`src/rtl/seg7_capture_decoder_if.sv`:
```
// Segment bus into the capture decoder plus its registered decode/status outputs.
interface seg7_capture_decoder_if;
    logic [6:0] seg;
    logic [3:0] value;
    logic       value_valid;
    logic       blank;
    logic       invalid;
    logic       change_pulse;
    logic [7:0] err_count;
    logic       locked;

    // No handshake: seg is free-running, and change_pulse is a one-cycle strobe.
    // value/value_valid/blank/invalid/err_count are already updated in the strobe cycle
    // and hold until the next accepted change. locked mirrors the filter FSM state.
    modport master (
        output seg,
        input  value, value_valid, blank, invalid, change_pulse, err_count, locked
    );
    modport slave (
        input  seg,
        output value, value_valid, blank, invalid, change_pulse, err_count, locked
    );
endinterface

```
`src/rtl/seg7_capture_decoder.sv`:
```
// Synchronizes an active-low 7-segment bus, filters glitches with a stability count,
// and decodes each newly accepted pattern to a hex digit with blank/invalid status.
module seg7_capture_decoder #(
    parameter int STABLE_CYCLES = 4
) (
    input  logic                    clock,
    input  logic                    reset_n,
    seg7_capture_decoder_if.slave   bus
);
    typedef enum logic {TRACK = 1'b0, LOCKED = 1'b1} state_t;

    localparam logic [7:0] STABLE = 8'(STABLE_CYCLES);
    localparam logic [6:0] BLANK_PAT = 7'h7F;

    state_t     state, state_next;
    logic [6:0] s1, s2, prev, accepted;
    logic [7:0] cnt;
    logic       differ, accept_edge, new_pattern;
    logic       dec_legal;
    logic [3:0] dec_digit;

    assign differ      = (s2 != prev);
    assign new_pattern = accept_edge && (s2 != accepted);
    assign bus.locked  = (state == LOCKED);

    always_comb begin
        state_next  = state;
        accept_edge = 1'b0;
        case (state)
            TRACK: begin
                if (!differ && cnt == STABLE - 8'd1) begin
                    accept_edge = 1'b1;
                    state_next  = LOCKED;
                end
            end
            LOCKED: begin
                if (differ) state_next = TRACK;
            end
            default: state_next = TRACK;
        endcase
    end

    // Active-low patterns, bit order g..a.
    always_comb begin
        dec_legal = 1'b1;
        dec_digit = 4'h0;
        case (s2)
            7'h40: dec_digit = 4'h0;
            7'h79: dec_digit = 4'h1;
            7'h24: dec_digit = 4'h2;
            7'h30: dec_digit = 4'h3;
            7'h19: dec_digit = 4'h4;
            7'h12: dec_digit = 4'h5;
            7'h02: dec_digit = 4'h6;
            7'h78: dec_digit = 4'h7;
            7'h00: dec_digit = 4'h8;
            7'h10: dec_digit = 4'h9;
            7'h08: dec_digit = 4'hA;
            7'h03: dec_digit = 4'hB;
            7'h46: dec_digit = 4'hC;
            7'h21: dec_digit = 4'hD;
            7'h06: dec_digit = 4'hE;
            7'h0E: dec_digit = 4'hF;
            default: dec_legal = 1'b0;
        endcase
    end

    always_ff @(posedge clock) begin
        if (!reset_n) begin
            s1               <= BLANK_PAT;
            s2               <= BLANK_PAT;
            prev             <= BLANK_PAT;
            accepted         <= BLANK_PAT;
            cnt              <= STABLE;
            state            <= LOCKED;
            bus.value        <= 4'h0;
            bus.value_valid  <= 1'b0;
            bus.blank        <= 1'b1;
            bus.invalid      <= 1'b0;
            bus.change_pulse <= 1'b0;
            bus.err_count    <= 8'h00;
        end else begin
            s1               <= bus.seg;
            s2               <= s1;
            prev             <= s2;
            state            <= state_next;
            bus.change_pulse <= new_pattern;
            if (differ)
                cnt <= 8'd1;
            else if (cnt != STABLE)
                cnt <= cnt + 8'd1;
            // A re-stable onto the already accepted pattern leaves every output alone.
            if (new_pattern) begin
                accepted <= s2;
                if (dec_legal) begin
                    bus.value       <= dec_digit;
                    bus.value_valid <= 1'b1;
                    bus.blank       <= 1'b0;
                    bus.invalid     <= 1'b0;
                end else if (s2 == BLANK_PAT) begin
                    bus.value_valid <= 1'b0;
                    bus.blank       <= 1'b1;
                    bus.invalid     <= 1'b0;
                end else begin
                    bus.value_valid <= 1'b0;
                    bus.blank       <= 1'b0;
                    bus.invalid     <= 1'b1;
                    if (bus.err_count != 8'hFF)
                        bus.err_count <= bus.err_count + 8'd1;
                end
            end
        end
    end
endmodule

```
`src/flat_wrapper.sv`:
```
// flat-port wrapper written by rule: the top's interface ports become plain ports
module seg7_capture_decoder_flat 
#(
    parameter int STABLE_CYCLES = 4
)
  (clock, reset_n, bus_seg, bus_value, bus_value_valid, bus_blank, bus_invalid, bus_change_pulse, bus_err_count, bus_locked);
  seg7_capture_decoder_if bus_i ();
  input  logic clock;
  input  logic reset_n;
  input wire logic [$bits(bus_i.seg)-1:0] bus_seg;
  output wire logic [$bits(bus_i.value)-1:0] bus_value;
  output wire logic [$bits(bus_i.value_valid)-1:0] bus_value_valid;
  output wire logic [$bits(bus_i.blank)-1:0] bus_blank;
  output wire logic [$bits(bus_i.invalid)-1:0] bus_invalid;
  output wire logic [$bits(bus_i.change_pulse)-1:0] bus_change_pulse;
  output wire logic [$bits(bus_i.err_count)-1:0] bus_err_count;
  output wire logic [$bits(bus_i.locked)-1:0] bus_locked;
  assign bus_i.seg = bus_seg;
  assign bus_value = bus_i.value;
  assign bus_value_valid = bus_i.value_valid;
  assign bus_blank = bus_i.blank;
  assign bus_invalid = bus_i.invalid;
  assign bus_change_pulse = bus_i.change_pulse;
  assign bus_err_count = bus_i.err_count;
  assign bus_locked = bus_i.locked;
  seg7_capture_decoder #(.STABLE_CYCLES(STABLE_CYCLES)) u_core (.clock(clock), .reset_n(reset_n), .bus(bus_i));
endmodule
```
`config.mk`:
```
export PLATFORM = asap7
export DESIGN_NAME = seg7_capture_decoder_flat
export DESIGN_NICKNAME = d
export VERILOG_FILES = /design/src/rtl/seg7_capture_decoder_if.sv /design/src/rtl/seg7_capture_decoder.sv /design/src/flat_wrapper.sv
export SDC_FILE = /design/constraint.sdc
export NUM_CORES = 1
export LEC_CHECK = 0
export BUFFER_PORTS_ARGS = -buffer_cell BUFx2_ASAP7_75t_R
export CORE_MARGIN = 2
export CORE_UTILIZATION = 45
export CORNER = WC
export CTS_BUF_LIST = BUFx2_ASAP7_75t_R
export CTS_CLUSTER_SIZE = 20
export DETAILED_ROUTE_END_ITERATION = 7
export SETUP_SLACK_MARGIN = 15.0
export SKIP_CTS_REPAIR_TIMING = 1
export SLEW_MARGIN = 0
export SYNTH_ARGS = -nofsm -noshare
export SYNTH_HDL_FRONTEND = slang
export SYNTH_SLANG_ARGS = --single-unit
```
`constraint.sdc`:
```
# times in ps, capacitances in fF
create_clock -name clock -period 730 [get_ports clock]
set_input_delay 0 -clock clock [delete_from_list [all_inputs] [get_ports clock]]
set_output_delay 0 -clock clock [all_outputs]
set_load 3 [all_outputs]
```
-- After elaboration in Yosys (flattened, before gate mapping)
Cells that the tools add are included.
- bits in registers: 53
- output and inout bits: 17
- logic and storage cells: 62
- add/sub/neg operators: 2
- equality and inequality tests: 21
- multiplexer cells: 13
- bitwise operators: 4
- reductions and logical operators: 9
- operators with widths (cell ; number):
    4-bit case mux with 15 select lines ; 1
    7-bit equality test, second input constant ; 5
    7-bit by 5-bit equality test with 1-bit output, second input constant ; 3
    7-bit by 6-bit equality test with 1-bit output, second input constant ; 3
    8-bit by 1-bit adder with 8-bit output, second input constant ; 2
    16-bit OR reduction ; 1
    7-bit by 2-bit equality test with 1-bit output, second input constant ; 2
    7-bit by 4-bit equality test with 1-bit output, second input constant ; 2
    7-bit != test ; 2
    1-bit two-way mux ; 9
    8-bit by 2-bit equality test with 1-bit output, second input constant ; 1
    8-bit by 3-bit != test with 1-bit output, second input constant ; 1
    8-bit != test, second input constant ; 1
    7-bit by 3-bit equality test with 1-bit output, second input constant ; 1
    7-bit logical NOT ; 1
    3-bit two-way mux ; 2
    1-bit inverter ; 4
    4-bit AND reduction ; 1
    1-bit logical AND ; 2
    1-bit case mux with 2 select lines ; 1
    2-bit AND reduction ; 1
    2-bit nonzero test ; 1
    2-bit OR reduction ; 1
    1-bit logical NOT ; 1

-- Longest topological paths before layout
Gate-level depths: netlist (run 1).
- depth after elaboration: 7
- gate-level depth with buffers: 9

-- Least setup slack after synthesis (run 1)
No wires, ideal clock.
- path type: register -> register
- from: register u_core.s2[4]
- to: register u_core.bus.err_count[0] (netlist name)
- setup time: 7.9 ps
- data arrival time: 492.6 ps
- slack: 229.4 ps
- cell stages (with the launch flop): 10
- buffers on the path: 3
- cell sequence: DFFHQNx1 BUFx6f OA211x2 AND4x2 AO21x1 OR4x1 BUFx6f OR5x1 OA211x2 BUFx6f
- word-level cells in the longest chain between the ends: 7
- elaborated cells on any way between the ends: 29
- classes of those cells: eq/ne: 18; mux: 3; bitwise: 2; reduce/logical: 6
- RTL lines (item ; RTL line ; text):
    start, declared ; seg7_capture_decoder.sv:16 ; logic [6:0] s1, s2, prev, accepted;
    start signal, assigned ; seg7_capture_decoder.sv:71 ; s2 <= BLANK_PAT;
    start signal, assigned ; seg7_capture_decoder.sv:84 ; s2 <= s1;
    7-bit != test ; seg7_capture_decoder.sv:22 ; assign differ = (s2 != prev);
    1-bit logical NOT ; seg7_capture_decoder.sv:31 ; if (!differ && cnt == STABLE - 8'd1) begin
    1-bit logical AND ; seg7_capture_decoder.sv:31 ;
    1-bit two-way mux ; seg7_capture_decoder.sv:31 ;
    1-bit two-way mux ; seg7_capture_decoder.sv:29 ; case (state)
    1-bit logical AND ; seg7_capture_decoder.sv:23 ; assign new_pattern = accept_edge && (s2 != accepted);
    4-bit AND reduction (no source line) * ; -- ;
Every way passes the cells marked *; elsewhere a longest branch is shown, timed or not.
A chain may end at the register's enable or synchronous reset.

-- Worst setup path in the final report (run 1)
- from: register u_core.s2[0]
- to: register u_core.bus.err_count[0] (netlist name)
- word-level cells in the longest chain between the ends: 7
- elaborated cells on any way between the ends: 29
- classes of those cells: eq/ne: 18; mux: 3; bitwise: 2; reduce/logical: 6
- RTL lines (item ; RTL line):
    7-bit != test ; seg7_capture_decoder.sv:22
    1-bit logical NOT ; seg7_capture_decoder.sv:31
    1-bit logical AND ; seg7_capture_decoder.sv:31
    1-bit two-way mux ; seg7_capture_decoder.sv:31
    1-bit two-way mux ; seg7_capture_decoder.sv:29
    1-bit logical AND ; seg7_capture_decoder.sv:23
    4-bit AND reduction (no source line) * ; --
Marks and branches as above.

==> impl_metrics.py, run 1 <==
metrics = {
    "status": {
        "outcome": "complete, no violations",
    },
    "placement": {
        "globalplace.congestion": 0.572,
        "hpwl_detailed_um": 490,
        "dpl_cell_area_um2": 41.5,
        "portBuffers": 25,
    },
    "power": {
        "static-leakage-power_nw": 543,
        "share_seq_of_total_power": 0.621,
        "worst_ir_drop_vdd_mv": 0.802,
        "power.share.combinational": 0.119,
        "cell_internal_pwr_mw": 0.0834,
        "netSwitchingFraction": 0.266,
        "p_clk_frac": 0.260,
        "power.density_cell_area_mw_per_mm2": 2600,
        "design_power_total_mw": 0.114,
        "total_switching_power_mw": 0.0305,
    },
    "floorplanning": {
        "io_pins": 26,
        "y_dimension_of_the_die_um": 13.4,
        "row_count": 34,
        "floorplan.die_area_um2": 179,
        "starting_density_of_the_core": 0.465,
        "chipWidth_um": 13.4,
        "design.core.area_um2": 85.3,
    },
    "cells_and_area": {
        "fillers": 448,
        "final-seq-area_um2": 15.5,
        "multiInputGateArea_um2": 20.8,
        "drive_above_1_share": 0.391,
        "num-nets-final": 346,
        "finalInstanceArea_um2": 44.0,
        "insertedDiodeCount": 0,
        "mostFrequentLayoutCell": "BUFx2_ASAP7_75t_R",
        "layout.cells.most_common_list": "BUFx2_ASAP7_75t_R (59), DFFHQNx1_ASAP7_75t_R (53), INVx1_ASAP7_75t_R (28), NAND2x1_ASAP7_75t_R (28), AND3x1_ASAP7_75t_R (26)",
        "area_delta_synth_final_pct": 11.0,
    },
    "flow_run": {
        "maxCapViolations": 0,
    },
    "worst_setup_path": {
        "nature_of_the_critical_path_startpoint": "flop",
        "critical_path_required_ps": 820,
        "cp_slowest_stage_delay_ps": 161,
        "worstSetupEndpointType": "flop",
        "ff2ff_setup_slack_ps": 156,
        "cells_on_worst_reg2reg_path": 6,
        "crit_chain": "XOR2x2, OR4x1, NOR3x2, NAND2x1, OR5x1, OA211x2",
        "crit_type": "flop to flop",
        "worst_ep_arrival_time_ps": 663,
        "reg2reg_from": "u_core.s2[0]",
        "critical_path_peak_fanout": 17,
        "r2r_end": "u_core.bus.err_count[0]",
        "cp_slowest_cell": "DFFHQNx1_ASAP7_75t_R",
    },
    "route": {
        "drt-total-wl_um": 700,
        "number_of_drc_markers_after_the_initial_detailed_route_iteration": 85,
        "route.antenna.remaining_nets": 0,
        "vias_per_cell": 6.41,
        "remaining_drc_errors": 0,
        "routed_wire_length_per_instance_um": 1.72,
        "drtPass1Iterations": 3,
        "routed-via-count": 2603,
    },
    "sta": {
        "maxSlewViolCount": 0,
        "max_freq_mhz": 1740,
        "timing_hold_violations_final": 0,
        "setup_tns_ps": 0,
        "worst_max_slew_pin_slew_ps": 168,
        "report.final.setup_viol": 0,
        "finClkSkew_ps": 10.4,
        "finalWorstPathRequiredPeriod_ps": 574,
        "slew-limit-headroom": 0.476,
        "min_period_over_period": 0.786,
        "rsz_0062_raised_after_global_routing": "no",
    },
    "clocking": {
        "htreeDepth": 2,
        "clk_latency_ps": 90,
        "cts_tree": "done",
        "clock-root-buffer": "BUFx2_ASAP7_75t_R",
        "number_of_buffers_added_by_the_clock_tree_synthesis_step": 5,
        "cts_sinks": 53,
        "clk_slew_on_worst_s_h_paths_ps": 74,
        "cts-root-to-sink-buffers": 2,
    },
    "worst_hold_path": {
        "timing.hold.worst.class": "input port to flop",
        "hold-path-cell-count": 5,
        "hold_wc_startpoint": "bus_seg[4]",
        "holdPathEnd": "u_core.s1[4]",
    },
    "grt": {
        "gr-usage-m4": 0.0192,
        "global_route.usage.total": 0.0470,
        "global_route_wire_length_before_repair_um": 1110,
        "groute.layer.m2.usage": 0.106,
        "pin_count_of_the_biggest_net_entering_global_routing": 29,
        "global_route.peak_usage_layer": "M2",
        "vias_in_the_first_global_route": 2343,
        "overflow": 0,
        "global_route_m3_usage": 0.0923,
    },
    "logic_synthesis": {
        "synthesis.area_per_instance_um2": 0.133,
        "netlist_cell_types": 32,
        "syn-instance-count": 299,
        "synth_fp_nets": 308,
        "post_synth_instance_area_um2": 39.7,
        "ys_seq_area_frac": 0.390,
        "ys_seq_elements": 53,
        "ys.warnings.count": 1,
    },
}
-- sequential cells by signal, indices dropped and copies added, names as in the netlist, 4 cells and up --
name,count
u_core.bus.err_count,8
u_core.cnt,8
u_core.accepted,7
u_core.prev,7
u_core.s1,7
u_core.s2,7
u_core.bus.value,4
-- cell families (layout without fill, tap and decap cells) --
family,Yosys count,after routing,synth area share
buf+inv,51,90,0.0849
xor+xnor,17,17,0.0687
flops,53,53,0.390
simple gates,125,125,0.298
compound gates,53,53,0.158
-- worst max-delay path: cells and delay by family (launching register included) --
family | cells | cell delay, ps
AO/OA/AOI/OAI | 1 | 56
AND/OR/NAND/NOR | 4 | 290
flip-flops | 1 | 161
XOR/XNOR | 1 | 65
-- final cells by class --
cell class	instances	area share
sequential	53	0.351
clock inverter	2	0.00397
clock buffer	6	0.00993
timing repair buffer	53	0.0877
inverter	29	0.0291
tap	68	0.0450
multi-input combinational	195	0.473
-- Yosys cell counts (all sizes together) --
cell type   n  area, µm²
XOR2       14       2.25
DFFHQN     53       15.5
OR5         6      0.700
NAND2      28       2.45
OR3         6      0.525
AND4        8      0.831
AO21       17       1.49
AND2       16       1.40
BUF        22       2.08
OA221       1      0.233
AO221       1      0.146
INV        29       1.28
NOR2        4      0.350
AOI21       2      0.233
OA21       12       1.22
OAI21       3      0.350
OA31        5       1.09
OA211       6      0.700
AOI22       1      0.146
AO32        4      0.467
XNOR2       3      0.481
AND5        8      0.933
AND3       26       2.27
OR4        11       1.12
AOI221      1      0.204
OR2        11      0.962
NOR3        1      0.292
-- power groups by stage --
stage          registers, mW  clock network (mW)  logic, mW
2_1_floorplan         0.0726                   0     0.0118
3_3_place_gp          0.0737                   0     0.0118
3_5_place_dp          0.0737                   0     0.0118
4_1_cts               0.0711              0.0301     0.0119
5_1_grt               0.0714              0.0326     0.0144
6_report              0.0710              0.0298     0.0137
-- through the flow --
stage	setup slack (ps)	util	cells	hold WS [ps]
after floorplan	229	-	299	4.89
after global placement	177	0.486	371	41.2
after detailed placement	170	0.486	371	41.6
after CTS	155	0.494	379	-70.9
after global routing	132	0.517	406	2.30
final	156	0.517	406	10.4
-- metal layers --
layer	wire length (µm)	part of all wire
M5	9	0.013
M3	343	0.49
M6	0	0
M2	297	0.42
M7	0	0
M4	49	0.070
-- worst max-delay path by stage --
stage,start,to,slack [ps]
final,u_core.s2[0],u_core.bus.err_count[0],156
after global routing,u_core.s2[0],u_core.bus.err_count[0],132
after CTS,u_core.s2[0],u_core.bus.err_count[0],155
after detailed placement,u_core.s2[0],u_core.bus.err_count[0],170
after global placement,u_core.s2[0],u_core.bus.err_count[0],177
after floorplan,u_core.s2[4],u_core.bus.err_count[0],229
No activity file was read; power rests on OpenSTA's default activity.
==> run 2: changes to the inputs <==
clock period = 545 ps   (was 730 ps; I/O delays follow)
==> impl_metrics.py, run 2 (synthesized netlist as in run 1, its figures left out) <==
metrics = {
    "grt": {
        "global_route_wire_length_before_repair_um": 1160,
        "global_route.usage.total": 0.0484,
        "pin_count_of_the_biggest_net_entering_global_routing": 30,
        "vias_in_the_first_global_route": 2458,
        "overflow": 0,
    },
    "sta": {
        "timing_hold_violations_final": 0,
        "finClkSkew_ps": 12.2,
        "setup_tns_ps": 0,
        "rsz_0062_raised_after_global_routing": "no",
        "maxSlewViolCount": 0,
        "timing.hold.ws_ps": 20.6,
        "max_freq_mhz": 1950,
        "worst_max_slew_pin_slew_ps": 144,
        "min_period_over_period": 0.942,
        "report.final.setup_viol": 0,
        "finalWorstPathRequiredPeriod_ps": 514,
        "slew-limit-headroom": 0.549,
    },
    "worst_setup_path": {
        "ff2ff_setup_slack_ps": 31,
        "worstSetupEndpointType": "flop",
        "cells_on_worst_reg2reg_path": 7,
        "critical_path_peak_fanout": 10,
        "worst_ep_arrival_time_ps": 585,
        "nature_of_the_critical_path_startpoint": "flop",
        "critical_path_required_ps": 616,
        "crit_type": "flop to flop",
    },
    "route": {
        "drtPass1Iterations": 4,
        "number_of_drc_markers_after_the_initial_detailed_route_iteration": 79,
        "drt-total-wl_um": 731,
        "route.antenna.remaining_nets": 0,
        "m3WireLength_um": 357,
        "routed_wire_length_per_instance_um": 1.71,
        "routed-via-count": 2745,
        "maxUsedRoutingLayer": "M5",
        "route.layer.m2.wl_um": 302,
        "remaining_drc_errors": 0,
        "route.m4.wl_um": 55,
        "vias_per_cell": 6.43,
    },
    "clocking": {
        "htreeDepth": 2,
        "cts-root-to-sink-buffers": 2,
        "clk_latency_ps": 93,
        "clk_slew_on_worst_s_h_paths_ps": 86,
        "cts_sinks": 53,
        "cts_tree": "done",
        "clock-root-buffer": "BUFx2_ASAP7_75t_R",
        "number_of_buffers_added_by_the_clock_tree_synthesis_step": 5,
    },
    "floorplanning": {
        "design.core.area_um2": 85.3,
        "io_pins": 26,
        "y_dimension_of_the_die_um": 13.4,
        "floorplan.die_area_um2": 179,
        "chipWidth_um": 13.4,
        "row_count": 34,
        "starting_density_of_the_core": 0.465,
    },
    "cells_and_area": {
        "finalInstanceArea_um2": 45.8,
        "drive_above_1_share": 0.432,
        "fillers": 444,
        "area_delta_synth_final_pct": 15.4,
        "layout.cells.most_common_list": "BUFx2_ASAP7_75t_R (75), DFFHQNx1_ASAP7_75t_R (51), INVx1_ASAP7_75t_R (28), NAND2x1_ASAP7_75t_R (28), AND3x1_ASAP7_75t_R (26)",
        "num-nets-final": 367,
        "insertedDiodeCount": 0,
        "largest_registers": "u_core.bus.err_count: 8 flops, u_core.cnt: 8 flops",
        "mostFrequentLayoutCell": "BUFx2_ASAP7_75t_R",
    },
    "flow_run": {
        "maxCapViolations": 0,
    },
    "status": {
        "outcome": "complete, no violations",
    },
    "placement": {
        "portBuffers": 25,
        "hpwl_detailed_um": 519,
        "globalplace.congestion": 0.588,
        "dpl_cell_area_um2": 42.6,
    },
    "worst_hold_path": {
        "timing.hold.worst.class": "input port to flop",
        "hold-path-cell-count": 4,
    },
    "power": {
        "power.density_cell_area_mw_per_mm2": 3470,
        "static-leakage-power_nw": 583,
        "worst_ir_drop_vdd_mv": 1.39,
    },
}
==> run 2: cell types whose count changed in the layout (fill, tap and decap cells not counted), sizes merged <==
cell | before | now
INV | 31 | 32
BUF | 59 | 79
==> run 2: power breakdown <==
| part | switching [mW] | internal [mW] | total, mW |
|---|---|---|---|
| Clock | 0.0324 | 0.0110 | 0.0435 |
| Combinational | 0.0102 | 0.0106 | 0.0212 |
| Sequential | 0.00187 | 0.0922 | 0.0942 |
==> run 2: routing by layer <==
layer / vias to the layer above / global-route usage
M7: - / 0
M6: 0 / 0
M5: 0 / 0.0115
M4: 17 / 0.0170
M3: 115 / 0.0962
M2: 1459 / 0.109
M1: 1154 / -
==> run 2: critical path, stage by stage, from the launching register on <==
cell and delay (ps):
DFFHQNx2_ASAP7_75t_R 145, OR4x1_ASAP7_75t_R 76, NOR2x1_ASAP7_75t_R 41, AO32x1_ASAP7_75t_R 55, OR4x1_ASAP7_75t_R 45, BUFx2_ASAP7_75t_R 50, OA31x2_ASAP7_75t_R 46, OA21x2_ASAP7_75t_R 32
==> run 2: worst paths after layout <==
path	from	to
max	u_core.s2[5]	u_core.bus.err_count[6]
min	reset_n	u_core.cnt[1]
max reg2reg	u_core.s2[5]	u_core.bus.err_count[6]
min reg2reg	u_core.s1[1]	u_core.s2[1]
==> run 2: cell type report <==
type,instances,area [µm²],share of cell area
clock buffer,5,0.365,0.00796
tap,68,1.98,0.0433
multi-input combinational,195,20.8,0.456
sequential,53,15.5,0.338
inverter,29,1.28,0.0280
clock inverter,3,0.321,0.00701
timing repair buffer,74,5.48,0.120
==> run 2: stage by stage <==
stage	total power, mW	instances	utilization	setup WS [ps]
after global routing	0.164	427	0.537	17.8
after floorplan	0.113	299	-	44.4
after detailed placement	0.116	385	0.499	34.6
after global placement	0.116	385	0.499	34.8
after CTS	0.157	393	0.507	21.6
final	0.159	427	0.537	31.3
